File: src/rtl/mmio_router_pkg.sv
// Shared types and constants for the AXI-lite MMIO router and its slot decoder.
package mmio_router_pkg;

  typedef enum logic [1:0] {
    RESP_OKAY   = 2'b00,
    RESP_EXOKAY = 2'b01,
    RESP_SLVERR = 2'b10,
    RESP_DECERR = 2'b11
  } resp_e;

  typedef enum logic [1:0] {
    IDLE,
    ACCESS,
    RESP
  } state_e;

  localparam logic [15:0] BASE_HI_DEFAULT = 16'h4600;

  // Slot index lives in addr[15:8]; the register offset in addr[7:0].
  localparam int SLOT_LSB = 8;
  localparam int SLOT_MSB = 15;
  localparam int SLOT_W   = SLOT_MSB - SLOT_LSB + 1;

endpackage

File: src/rtl/mmio_slot_decoder.sv
// Combinational address/protection decode of an AXI-lite access into an MMIO slot.
module mmio_slot_decoder
  import mmio_router_pkg::*;
#(
  parameter int          NUM_SLOTS   = 4,
  parameter logic [15:0] BASE_HI     = BASE_HI_DEFAULT,
  parameter bit          SECURE_ONLY = 1'b1
) (
  input  logic [31:0]       addr,
  input  logic [2:0]        prot,
  output logic [SLOT_W-1:0] slot,
  output logic              dec_err,
  output logic              sec_err
);

  logic unused_bits;
  assign unused_bits = ^{addr[SLOT_LSB-1:0], prot[2], prot[0]};

  assign slot    = addr[SLOT_MSB:SLOT_LSB];
  // Extra bit so NUM_SLOTS=256 compares correctly against an 8-bit slot.
  assign dec_err = (addr[31:16] != BASE_HI) || ({1'b0, slot} >= 9'(NUM_SLOTS));
  assign sec_err = SECURE_ONLY && prot[1];

endmodule

File: src/rtl/axi_lite_mmio_router.sv
// AXI-lite slave routing single outstanding accesses to NUM_SLOTS MMIO devices
// over a per-slot req/ack bus, with decode, security and timeout errors.
module axi_lite_mmio_router
  import mmio_router_pkg::*;
#(
  parameter int          NUM_SLOTS   = 4,
  parameter logic [15:0] BASE_HI     = BASE_HI_DEFAULT,
  parameter int          TIMEOUT     = 255,
  parameter bit          SECURE_ONLY = 1'b1
) (
  input  logic                    aclk,
  input  logic                    rst,
  input  logic [31:0]             S_AXI_awaddr,
  input  logic [2:0]              S_AXI_awprot,
  input  logic                    S_AXI_awvalid,
  output logic                    S_AXI_awready,
  input  logic [31:0]             S_AXI_wdata,
  input  logic [3:0]              S_AXI_wstrb,
  input  logic                    S_AXI_wvalid,
  output logic                    S_AXI_wready,
  output logic [1:0]              S_AXI_bresp,
  output logic                    S_AXI_bvalid,
  input  logic                    S_AXI_bready,
  input  logic [31:0]             S_AXI_araddr,
  input  logic [2:0]              S_AXI_arprot,
  input  logic                    S_AXI_arvalid,
  output logic                    S_AXI_arready,
  output logic [31:0]             S_AXI_rdata,
  output logic [1:0]              S_AXI_rresp,
  output logic                    S_AXI_rvalid,
  input  logic                    S_AXI_rready,
  output logic [NUM_SLOTS-1:0]    dev_req,
  output logic                    dev_we,
  output logic [7:0]              dev_addr,
  output logic [31:0]             dev_wdata,
  output logic [3:0]              dev_wstrb,
  input  logic [NUM_SLOTS-1:0]    dev_ack,
  input  logic [NUM_SLOTS*32-1:0] dev_rdata,
  input  logic [NUM_SLOTS-1:0]    dev_err
);

  localparam int CNT_W = $clog2(TIMEOUT + 1);

  state_e            state, state_n;
  logic              aw_held, aw_held_n, w_held, w_held_n, ar_held, ar_held_n;
  logic              awready_q, wready_q, arready_q;
  logic              prio, prio_n;            // 0: write wins a tie, 1: read wins
  logic              cur_we, cur_we_n;
  logic [SLOT_W-1:0] cur_slot, cur_slot_n;
  logic [CNT_W-1:0]  cnt, cnt_n;
  logic [1:0]        bresp_q, bresp_n, rresp_q, rresp_n;
  logic [31:0]       rdata_q, rdata_n;

  logic [31:0]       awaddr_q, araddr_q, wdata_q;
  logic [2:0]        awprot_q, arprot_q;
  logic [3:0]        wstrb_q;

  logic              aw_hs, w_hs, ar_hs;
  logic              wr_pend, any_pend, contested, grant_we;
  logic [31:0]       g_addr;
  logic [2:0]        g_prot;
  logic [SLOT_W-1:0] g_slot;
  logic              g_dec_err, g_sec_err;
  logic              ack_sel, err_sel;
  logic [31:0]       rdata_sel;

  assign aw_hs = S_AXI_awvalid && awready_q;
  assign w_hs  = S_AXI_wvalid && wready_q;
  assign ar_hs = S_AXI_arvalid && arready_q;

  assign wr_pend   = aw_held && w_held;
  assign any_pend  = wr_pend || ar_held;
  assign contested = wr_pend && ar_held;
  assign grant_we  = contested ? !prio : wr_pend;
  assign g_addr    = grant_we ? awaddr_q : araddr_q;
  assign g_prot    = grant_we ? awprot_q : arprot_q;

  mmio_slot_decoder #(
    .NUM_SLOTS   (NUM_SLOTS),
    .BASE_HI     (BASE_HI),
    .SECURE_ONLY (SECURE_ONLY)
  ) u_dec (
    .addr    (g_addr),
    .prot    (g_prot),
    .slot    (g_slot),
    .dec_err (g_dec_err),
    .sec_err (g_sec_err)
  );

  always_comb begin
    ack_sel   = 1'b0;
    err_sel   = 1'b0;
    rdata_sel = '0;
    for (int k = 0; k < NUM_SLOTS; k++) begin
      if (cur_slot == SLOT_W'(k)) begin
        ack_sel   = dev_ack[k];
        err_sel   = dev_err[k];
        rdata_sel = dev_rdata[k*32 +: 32];
      end
    end
  end

  always_comb begin
    state_n    = state;
    aw_held_n  = aw_held || aw_hs;
    w_held_n   = w_held || w_hs;
    ar_held_n  = ar_held || ar_hs;
    prio_n     = prio;
    cur_we_n   = cur_we;
    cur_slot_n = cur_slot;
    cnt_n      = cnt;
    bresp_n    = bresp_q;
    rresp_n    = rresp_q;
    rdata_n    = rdata_q;
    case (state)
      IDLE: begin
        if (any_pend) begin
          cur_we_n   = grant_we;
          cur_slot_n = g_slot;
          cnt_n      = '0;
          if (contested) prio_n = !prio;
          if (g_dec_err || g_sec_err) begin
            state_n = RESP;
            if (grant_we) bresp_n = g_dec_err ? RESP_DECERR : RESP_SLVERR;
            else begin
              rresp_n = g_dec_err ? RESP_DECERR : RESP_SLVERR;
              rdata_n = '0;
            end
          end else begin
            state_n = ACCESS;
          end
        end
      end
      ACCESS: begin
        if (ack_sel || (cnt == CNT_W'(TIMEOUT - 1))) begin
          state_n = RESP;
          // A timeout reports like a device error; ack wins when both coincide.
          if (cur_we) bresp_n = (ack_sel && !err_sel) ? RESP_OKAY : RESP_SLVERR;
          else begin
            rresp_n = (ack_sel && !err_sel) ? RESP_OKAY : RESP_SLVERR;
            rdata_n = (ack_sel && !err_sel) ? rdata_sel : '0;
          end
        end else begin
          cnt_n = cnt + 1'b1;
        end
      end
      RESP: begin
        if (cur_we && S_AXI_bready) begin
          aw_held_n = 1'b0;
          w_held_n  = 1'b0;
          state_n   = IDLE;
        end else if (!cur_we && S_AXI_rready) begin
          ar_held_n = 1'b0;
          state_n   = IDLE;
        end
      end
      default: state_n = IDLE;
    endcase
  end

  always_ff @(posedge aclk) begin
    if (rst) begin
      state     <= IDLE;
      aw_held   <= 1'b0;
      w_held    <= 1'b0;
      ar_held   <= 1'b0;
      awready_q <= 1'b0;
      wready_q  <= 1'b0;
      arready_q <= 1'b0;
      prio      <= 1'b0;
      cur_we    <= 1'b0;
      cur_slot  <= '0;
      cnt       <= '0;
      bresp_q   <= 2'b00;
      rresp_q   <= 2'b00;
      rdata_q   <= '0;
    end else begin
      state     <= state_n;
      aw_held   <= aw_held_n;
      w_held    <= w_held_n;
      ar_held   <= ar_held_n;
      awready_q <= !aw_held_n && (state_n == IDLE);
      wready_q  <= !w_held_n && (state_n == IDLE);
      arready_q <= !ar_held_n && (state_n == IDLE);
      prio      <= prio_n;
      cur_we    <= cur_we_n;
      cur_slot  <= cur_slot_n;
      cnt       <= cnt_n;
      bresp_q   <= bresp_n;
      rresp_q   <= rresp_n;
      rdata_q   <= rdata_n;
    end
  end

  always_ff @(posedge aclk) begin
    if (aw_hs) begin
      awaddr_q <= S_AXI_awaddr;
      awprot_q <= S_AXI_awprot;
    end
    if (w_hs) begin
      wdata_q <= S_AXI_wdata;
      wstrb_q <= S_AXI_wstrb;
    end
    if (ar_hs) begin
      araddr_q <= S_AXI_araddr;
      arprot_q <= S_AXI_arprot;
    end
  end

  always_comb begin
    dev_req = '0;
    if (state == ACCESS) begin
      for (int k = 0; k < NUM_SLOTS; k++) dev_req[k] = (cur_slot == SLOT_W'(k));
    end
  end

  assign dev_we        = cur_we;
  assign dev_addr      = cur_we ? awaddr_q[7:0] : araddr_q[7:0];
  assign dev_wdata     = wdata_q;
  assign dev_wstrb     = wstrb_q;
  assign S_AXI_awready = awready_q;
  assign S_AXI_wready  = wready_q;
  assign S_AXI_arready = arready_q;
  assign S_AXI_bvalid  = (state == RESP) && cur_we;
  assign S_AXI_rvalid  = (state == RESP) && !cur_we;
  assign S_AXI_bresp   = bresp_q;
  assign S_AXI_rresp   = rresp_q;
  assign S_AXI_rdata   = rdata_q;

endmodule

File: config.mk
export PLATFORM = ihp-sg13g2
export DESIGN_NAME = axi_lite_mmio_router
export DESIGN_NICKNAME = d
export VERILOG_FILES = /design/src/rtl/mmio_router_pkg.sv /design/src/rtl/mmio_slot_decoder.sv /design/src/rtl/axi_lite_mmio_router.sv
export SDC_FILE = /design/constraint.sdc
export NUM_CORES = 1
export LEC_CHECK = 0
export ABC_AREA = 1
export BUFFER_PORTS_ARGS = -buffer_cell sg13g2_buf_2
export CORE_ASPECT_RATIO = 1.25
export CORE_MARGIN = 22
export CORE_UTILIZATION = 30
export CTS_CLUSTER_SIZE = 6
export DETAILED_ROUTE_END_ITERATION = 7
export PLACE_DENSITY = 0.51
export SLEW_MARGIN = 10
export SYNTH_ARGS = -nofsm -noshare
export SYNTH_HDL_FRONTEND = slang
export SYNTH_SLANG_ARGS = --single-unit
File: constraint.sdc
create_clock -name aclk -period 2.05 [get_ports aclk]
set_input_delay 0.205 -clock aclk [delete_from_list [all_inputs] [get_ports aclk]]
set_output_delay 0.205 -clock aclk [all_outputs]
set_load 0.1 [all_outputs]
==> run_results.csv, run 1 <==
group,metric,value,unit
run_status,outcome,"finished with violations",
run_status,violations,"max-fanout violations",
synthesis,syn_area_per_cell,17.7,um^2
power,p_sw,3550,uW
cells_and_area,final_layout_size_suffix_gt1_frac,0.306,
synthesis,synthDistinctLibCells,28,
floorplan,die_w,245,um
run,cap_violations,0,
global_routing,grt_pass1_vias,8143,
synthesis,syn-instance-count,856,
synthesis,synthTopCellsByArea,"dfrbpq_1, mux2_1, nand2_1",
placed_design,dp_cells,1374,
setup_path,start_kind,"register",
sta,max_freq,554,MHz
global_routing,grt-ovfl-total,0,
floorplan,initial_core_util,0.303,
floorplan,die_y,295,um
sta,period_needed,1800,ps
power,power_density,560,nW/um^2
placed_design,place_ws,143,ps
cells_and_area,synthToLayoutAreaGrowth,44.9,%
floorplan,die_area,72300,um^2
setup_path,crit_path_max_fanout,8,
synthesis,yosys_warnings,1,
cells_and_area,final_area,21900,um^2
floorplan,rows,66,
sta,timing.final.crit_share,0.880,
synthesis,synth_top_area_frac,0.531,
placed_design,placed_area,19300,um^2
sta,fin_skew,11.4,ps
synthesis,ys_ff_latch,164,
placed_design,hpwl,32.7,mm
clock_network,cts_tree,"done",
cells_and_area,stdcell_count,1494,
power,p_seq_frac,0.456,
sta,slew-limit-headroom,0.878,
synthesis,synth_top_area_cell,"dfrbpq_1",
sta,worst_slew_pin_slew,306,ps
floorplan,core,50100,um^2
sta,drv_fanout,1,
floorplan,nWellTaps,0,
clock_network,h-tree-depth,5,
power,swShare,0.289,
drt,drt_iter0_markers,393,
sta,slew_viol_final,0,
clock_network,cts_post_setup_buffers_inserted,0,
drt,post-route-drc-count,0,
power,clkPwrFrac,0.276,
global_routing,grt_max_degree,17,
clock_network,worst_skew_pair.late_latency,380,ps
setup_path,end_kind,"register",
clock_network,cts.sinks,164,
drt,totalWireLength,40.5,mm
setup_path,cp.required,2310,ps
synthesis,netlist_top_cells_count,"dfrbpq_1, nand2_1, mux2_1",
global_routing,grtUsageTotal,0.0738,
cells_and_area,n_antenna_cell,0,
sta,worst_slack,246,ps
synthesis,synth_area,15100,um^2
min_path,hp-class,"in -> reg",
synthesis,synth.most_common_cell,"dfrbpq_1",
clock_network,cts_buffers,49,
power,comb_power_share,0.268,
sta,tns,0,ps
global_routing,grt_pass1_wl,60.5,mm
power,p_leak,1.89,uW
drt,vias_per_cell,5.05,
drt,wire_per_inst,27.1,um
drt,final_antenna_net_count,0,
synthesis,synthFlopType,"dfrbpq_1",
cells_and_area,finish.utilization,0.438,
clock_network,path_clk_slew,30,ps
floorplan,io_pins,339,
cells_and_area,fin_nets,1741,
placed_design,place.gp.congestion,0.593,
global_routing,antenna_found_initial,0,
placed_design,numPortBuffers,334,
power,vdd_ir_drop_max,11200,uV
drt,vias,7539,
sta,setup_viol,0,
clock_network,cts-root-buf,"buf_8",
synthesis,ys_seq_area_frac,0.531,
setup_path,criticalPathCategory,"reg -> reg",
power,intPower,8750,uW
clock_network,clock_path_buffers,3,
sta,hold_viol,0,
sta,rsz0062_at_grt,"false",
setup_path,arrival,2060,ps
drt,dr.pass1.iters,4,
==> path summary, 6_finish.rpt <==
path	from	end	slack, ps	depth (start not counted)
max	w_held	S_AXI_rdata[3]	250	15
min	S_AXI_awaddr[29]	awaddr_q[29]	20	3
max reg2reg	w_held	S_AXI_rdata[3]	250	15
min reg2reg	S_AXI_rdata[2]	S_AXI_rdata[2]	290	2
==> kinds of logic (layout without fill, tap and decap cells) <==
group | after synthesis | after routing | share of synthesized area
other | 1 | 164 | 0.000479
buffers and inverters | 112 | 587 | 0.0612
muxes | 105 | 105 | 0.126
DFF | 164 | 164 | 0.531
AOI/OAI and AO/OA | 127 | 127 | 0.0893
and+or+nand+nor | 347 | 347 | 0.193
==> area by class of cell <==
cell class / instances / area [um^2]
inverters: 59 / 328
repair buffers: 475 / 4680
clock buffers: 49 / 1500
fillers: 3103 / 28100
flip-flops and latches: 164 / 8030
tie cells: 164 / 1190
clock inverters: 4 / 21.8
multi-input cells: 579 / 6180
==> sequential cells by signal (all words and copies together), names as in the netlist, 2 cells and up <==
signal,cells
awaddr_q,32
cur_slot,8
araddr_q,32
S_AXI_rdata,32
dev_wstrb,4
dev_wdata,32
state,2
cnt,8
S_AXI_bresp,2
S_AXI_rresp,2
==> worst max-delay path, stage by stage, from the launching register on <==
cell and delay, ps:
dfrbpq_1 190, nand2_2 100, inv_4 50, nand2_2 110, buf_4 130, nand2_1 40
o21ai_1 50, inv_1 50, nand2_1 90, nor2_2 80, nand4_1 130, buf_2 150
buf_1 150, buf_1 160, nand3_1 80, nor2b_1 90
==> power groups by stage <==
stage	sequential, uW	clock (uW)	combinational (uW)
6_report	5610	3390	3290
2_1_floorplan	6750	0	1330
5_1_grt	5690	3630	3510
4_1_cts	5620	3480	3310
3_5_place_dp	5660	0	3220
3_3_place_gp	5640	0	3220
==> cells in the final DEF, fill, tap and decap left out, drive strengths merged <==
master	n
nand3	52
o21ai	17
nand3b	4
nor2b	23
tiehi	164
dlygate4sd3	67
dfrbpq	164
a21o	1
inv	63
a22oi	65
a21oi	44
nor3	17
mux2	105
nor2	67
nand4	5
buf	457
and2	6
nand2b	4
nand2	169
==> stage by stage <==
stage	total power [uW]	hold slack [ps]
2_1_floorplan	8080	265
3_3_place_gp	8860	278
3_5_place_dp	8880	281
4_1_cts	12400	3.49
5_1_grt	12800	0.545
6_report	12300	19.2
==> metal layers <==
metal	wire, um	track usage
Metal4	866	0.00143
Metal5	0	0
Metal2	21700	0.183
Metal3	18000	0.118
==> timing repair <==
| item | in CTS | in global routing |
|---|---|---|
| hold buffers | 64 | 3 |
| gates resized for setup | 0 | 4 |
| endpoints found under the hold margin | 64 | 3 |
| endpoints found under the setup margin | 0 | 6 |
(Power assumes the default switching activity.)
==> run 2: changes to the inputs <==
--- a/config.mk
+++ b/config.mk
@@ -7,12 +7,9 @@
 export LEC_CHECK = 0
 export ABC_AREA = 1
 export BUFFER_PORTS_ARGS = -buffer_cell sg13g2_buf_2
-export CORE_ASPECT_RATIO = 1.25
-export CORE_MARGIN = 22
 export CORE_UTILIZATION = 30
 export CTS_CLUSTER_SIZE = 6
 export DETAILED_ROUTE_END_ITERATION = 7
-export PLACE_DENSITY = 0.51
 export SLEW_MARGIN = 10
 export SYNTH_ARGS = -nofsm -noshare
 export SYNTH_HDL_FRONTEND = slang
==> run_results.csv, run 2 (synthesis results as in run 1) <==
group,metric,value,unit
run_status,outcome,"finished with violations",
run_status,violations,"max-fanout violations",
drt,final_antenna_net_count,0,
drt,vias,7749,
setup_path,end_kind,"register",
setup_path,cp-startpoint,"cur_slot[7]",
global_routing,grt_use_metal3,0.115,
floorplan,core,50000,um^2
power,power,12300,uW
floorplan,die_area,67400,um^2
sta,drv_fanout,1,
sta,slew_viol_final,0,
setup_path,arrival,2010,ps
clock_network,cts_buffers,49,
cells_and_area,n_antenna_cell,0,
sta,slew-limit-headroom,0.879,
setup_path,start_kind,"register",
placed_design,hpwl,31.6,mm
setup_path,crit_path_max_fanout,8,
cells_and_area,final_layout_size_suffix_gt1_frac,0.302,
cells_and_area,most-common-layout-cells,"buf_2, dfrbpq_1, tiehi",
cells_and_area,multi_input_area,6180,um^2
floorplan,io_pins,339,
clock_network,cts_tree,"done",
cells_and_area,final_common_cell,"buf_2",
placed_design,dp_cells,1376,
cells_and_area,fin_nets,1771,
sta,setup_viol,0,
setup_path,rr_worst_depth,11,
setup_path,criticalPathCategory,"reg -> reg",
cells_and_area,ff_latch_area,8030,um^2
drt,vias_per_cell,5.08,
clock_network,path_clk_slew,30,ps
global_routing,grt_pass1_vias,8013,
sta,period_needed,1760,ps
power,power_density,550,nW/um^2
cells_and_area,stdcell_count,1524,
drt,totalWireLength,39.8,mm
clock_network,cts-root-buf,"buf_8",
floorplan,die_w,260,um
placed_design,placed_area,19400,um^2
clock_network,cts.sinks,164,
run,cap_violations,0,
global_routing,grt_max_degree,17,
sta,fin_skew,22.4,ps
drt,wire_per_inst,26.1,um
cells_and_area,fillers,2958,
global_routing,grt_pass1_wl,57.1,mm
cells_and_area,synthToLayoutAreaGrowth,48.1,%
global_routing,grt-ovfl-total,0,
sta,rsz0062_at_grt,"false",
setup_path,endpoint,"S_AXI_rresp[0]",
setup_path,cp.required,2290,ps
drt,post-route-drc-count,0,
setup_path,r2r-end,"S_AXI_rresp[0]",
placed_design,place.gp.congestion,0.568,
clock_network,h-tree-depth,5,
sta,timing.final.crit_share,0.861,
floorplan,die_y,260,um
global_routing,busiest_layer,"Metal2",
cells_and_area,final_area,22400,um^2
setup_path,r2r-start,"cur_slot[7]",
sta,worst_slew_pin_slew,304,ps
power,vdd_ir_drop_max,9050,uV
floorplan,nWellTaps,0,
setup_path,r2r_slack,290,ps
power,p_leak,1.89,uW
drt,dr.pass1.iters,4,
global_routing,grtUsageTotal,0.0733,
sta,max_freq,567,MHz
sta,tns,0,ps
drt,drt_iter0_markers,356,
floorplan,initial_core_util,0.303,
sta,hold_viol,0,
placed_design,numPortBuffers,334,
floorplan,rows,59,
global_routing,antenna_found_initial,0,
min_path,hp-class,"in -> reg",
global_routing,metal2_usage,0.186,
clock_network,clock_path_buffers,3,
clock_network,worst_skew_pair.late_latency,380,ps
cells_and_area,finish.utilization,0.449,
global_routing,use_metal4,0,
## run 2: timing repair
item,in CTS,in global routing
gates resized for setup,0,1
setup buffers,0,1
endpoints found under the setup margin,0,24
hold buffers,30,64
endpoints found under the hold margin,31,64
## run 2: per-layer routing
metal	part of all wire	routed length, um	up-vias
Metal5	0.000025	1	-
Metal4	0.023	915	2
Metal2	0.56	22400	3392
Metal1	-	-	4199
Metal3	0.41	16500	156
## run 2: critical path, cell delays in order, from the launching register on
cell and delay, ps:
dfrbpq_1 180, nor2_1 100, nand3_1 290, nor3_1 160
nor2_1 80, nand3_1 80, nand2_2 100, a21oi_2 180
buf_2 170, buf_1 160, a21oi_2 80, nor2_2 60
## run 2: layout make-up
| class | instances | area share |
|---|---|---|
| multi-input cells | 579 | 0.275 |
| inverters | 59 | 0.0146 |
| flip-flops and latches | 164 | 0.358 |
| tie cells | 164 | 0.0531 |
| clock inverters | 4 | 0.000971 |
| repair buffers | 505 | 0.231 |
| clock buffers | 49 | 0.0671 |
## run 2: where the power goes
group	internal, uW	switching [uW]	total, uW
clock network	2320	1080	3400
registers	5360	257	5620
logic	1100	2230	3320
total	8770	3570	12300
## run 2: per-stage QoR
| step | hold slack (ps) | worst slack (ps) |
|---|---|---|
| after floorplan | 265 | 345 |
| after global placement | 278 | 221 |
| after detailed placement | 282 | 162 |
| after CTS | 0.306 | 136 |
| after global routing | 14.2 | 42.5 |
| final | 41.8 | 286 |
## run 2: worst min-delay path by stage
stage                          start             end  slack [ps]  cells after the start
floorplan                     cnt[3]          cnt[3]         260                      2
global placement      S_AXI_rdata[1]  S_AXI_rdata[1]         280                      2
detailed placement    S_AXI_rdata[1]  S_AXI_rdata[1]         280                      2
CTS                 S_AXI_awaddr[22]    awaddr_q[22]         0.3                      2
global route         S_AXI_araddr[8]     araddr_q[8]          10                      2
finish               S_AXI_araddr[9]     araddr_q[9]          40                      2
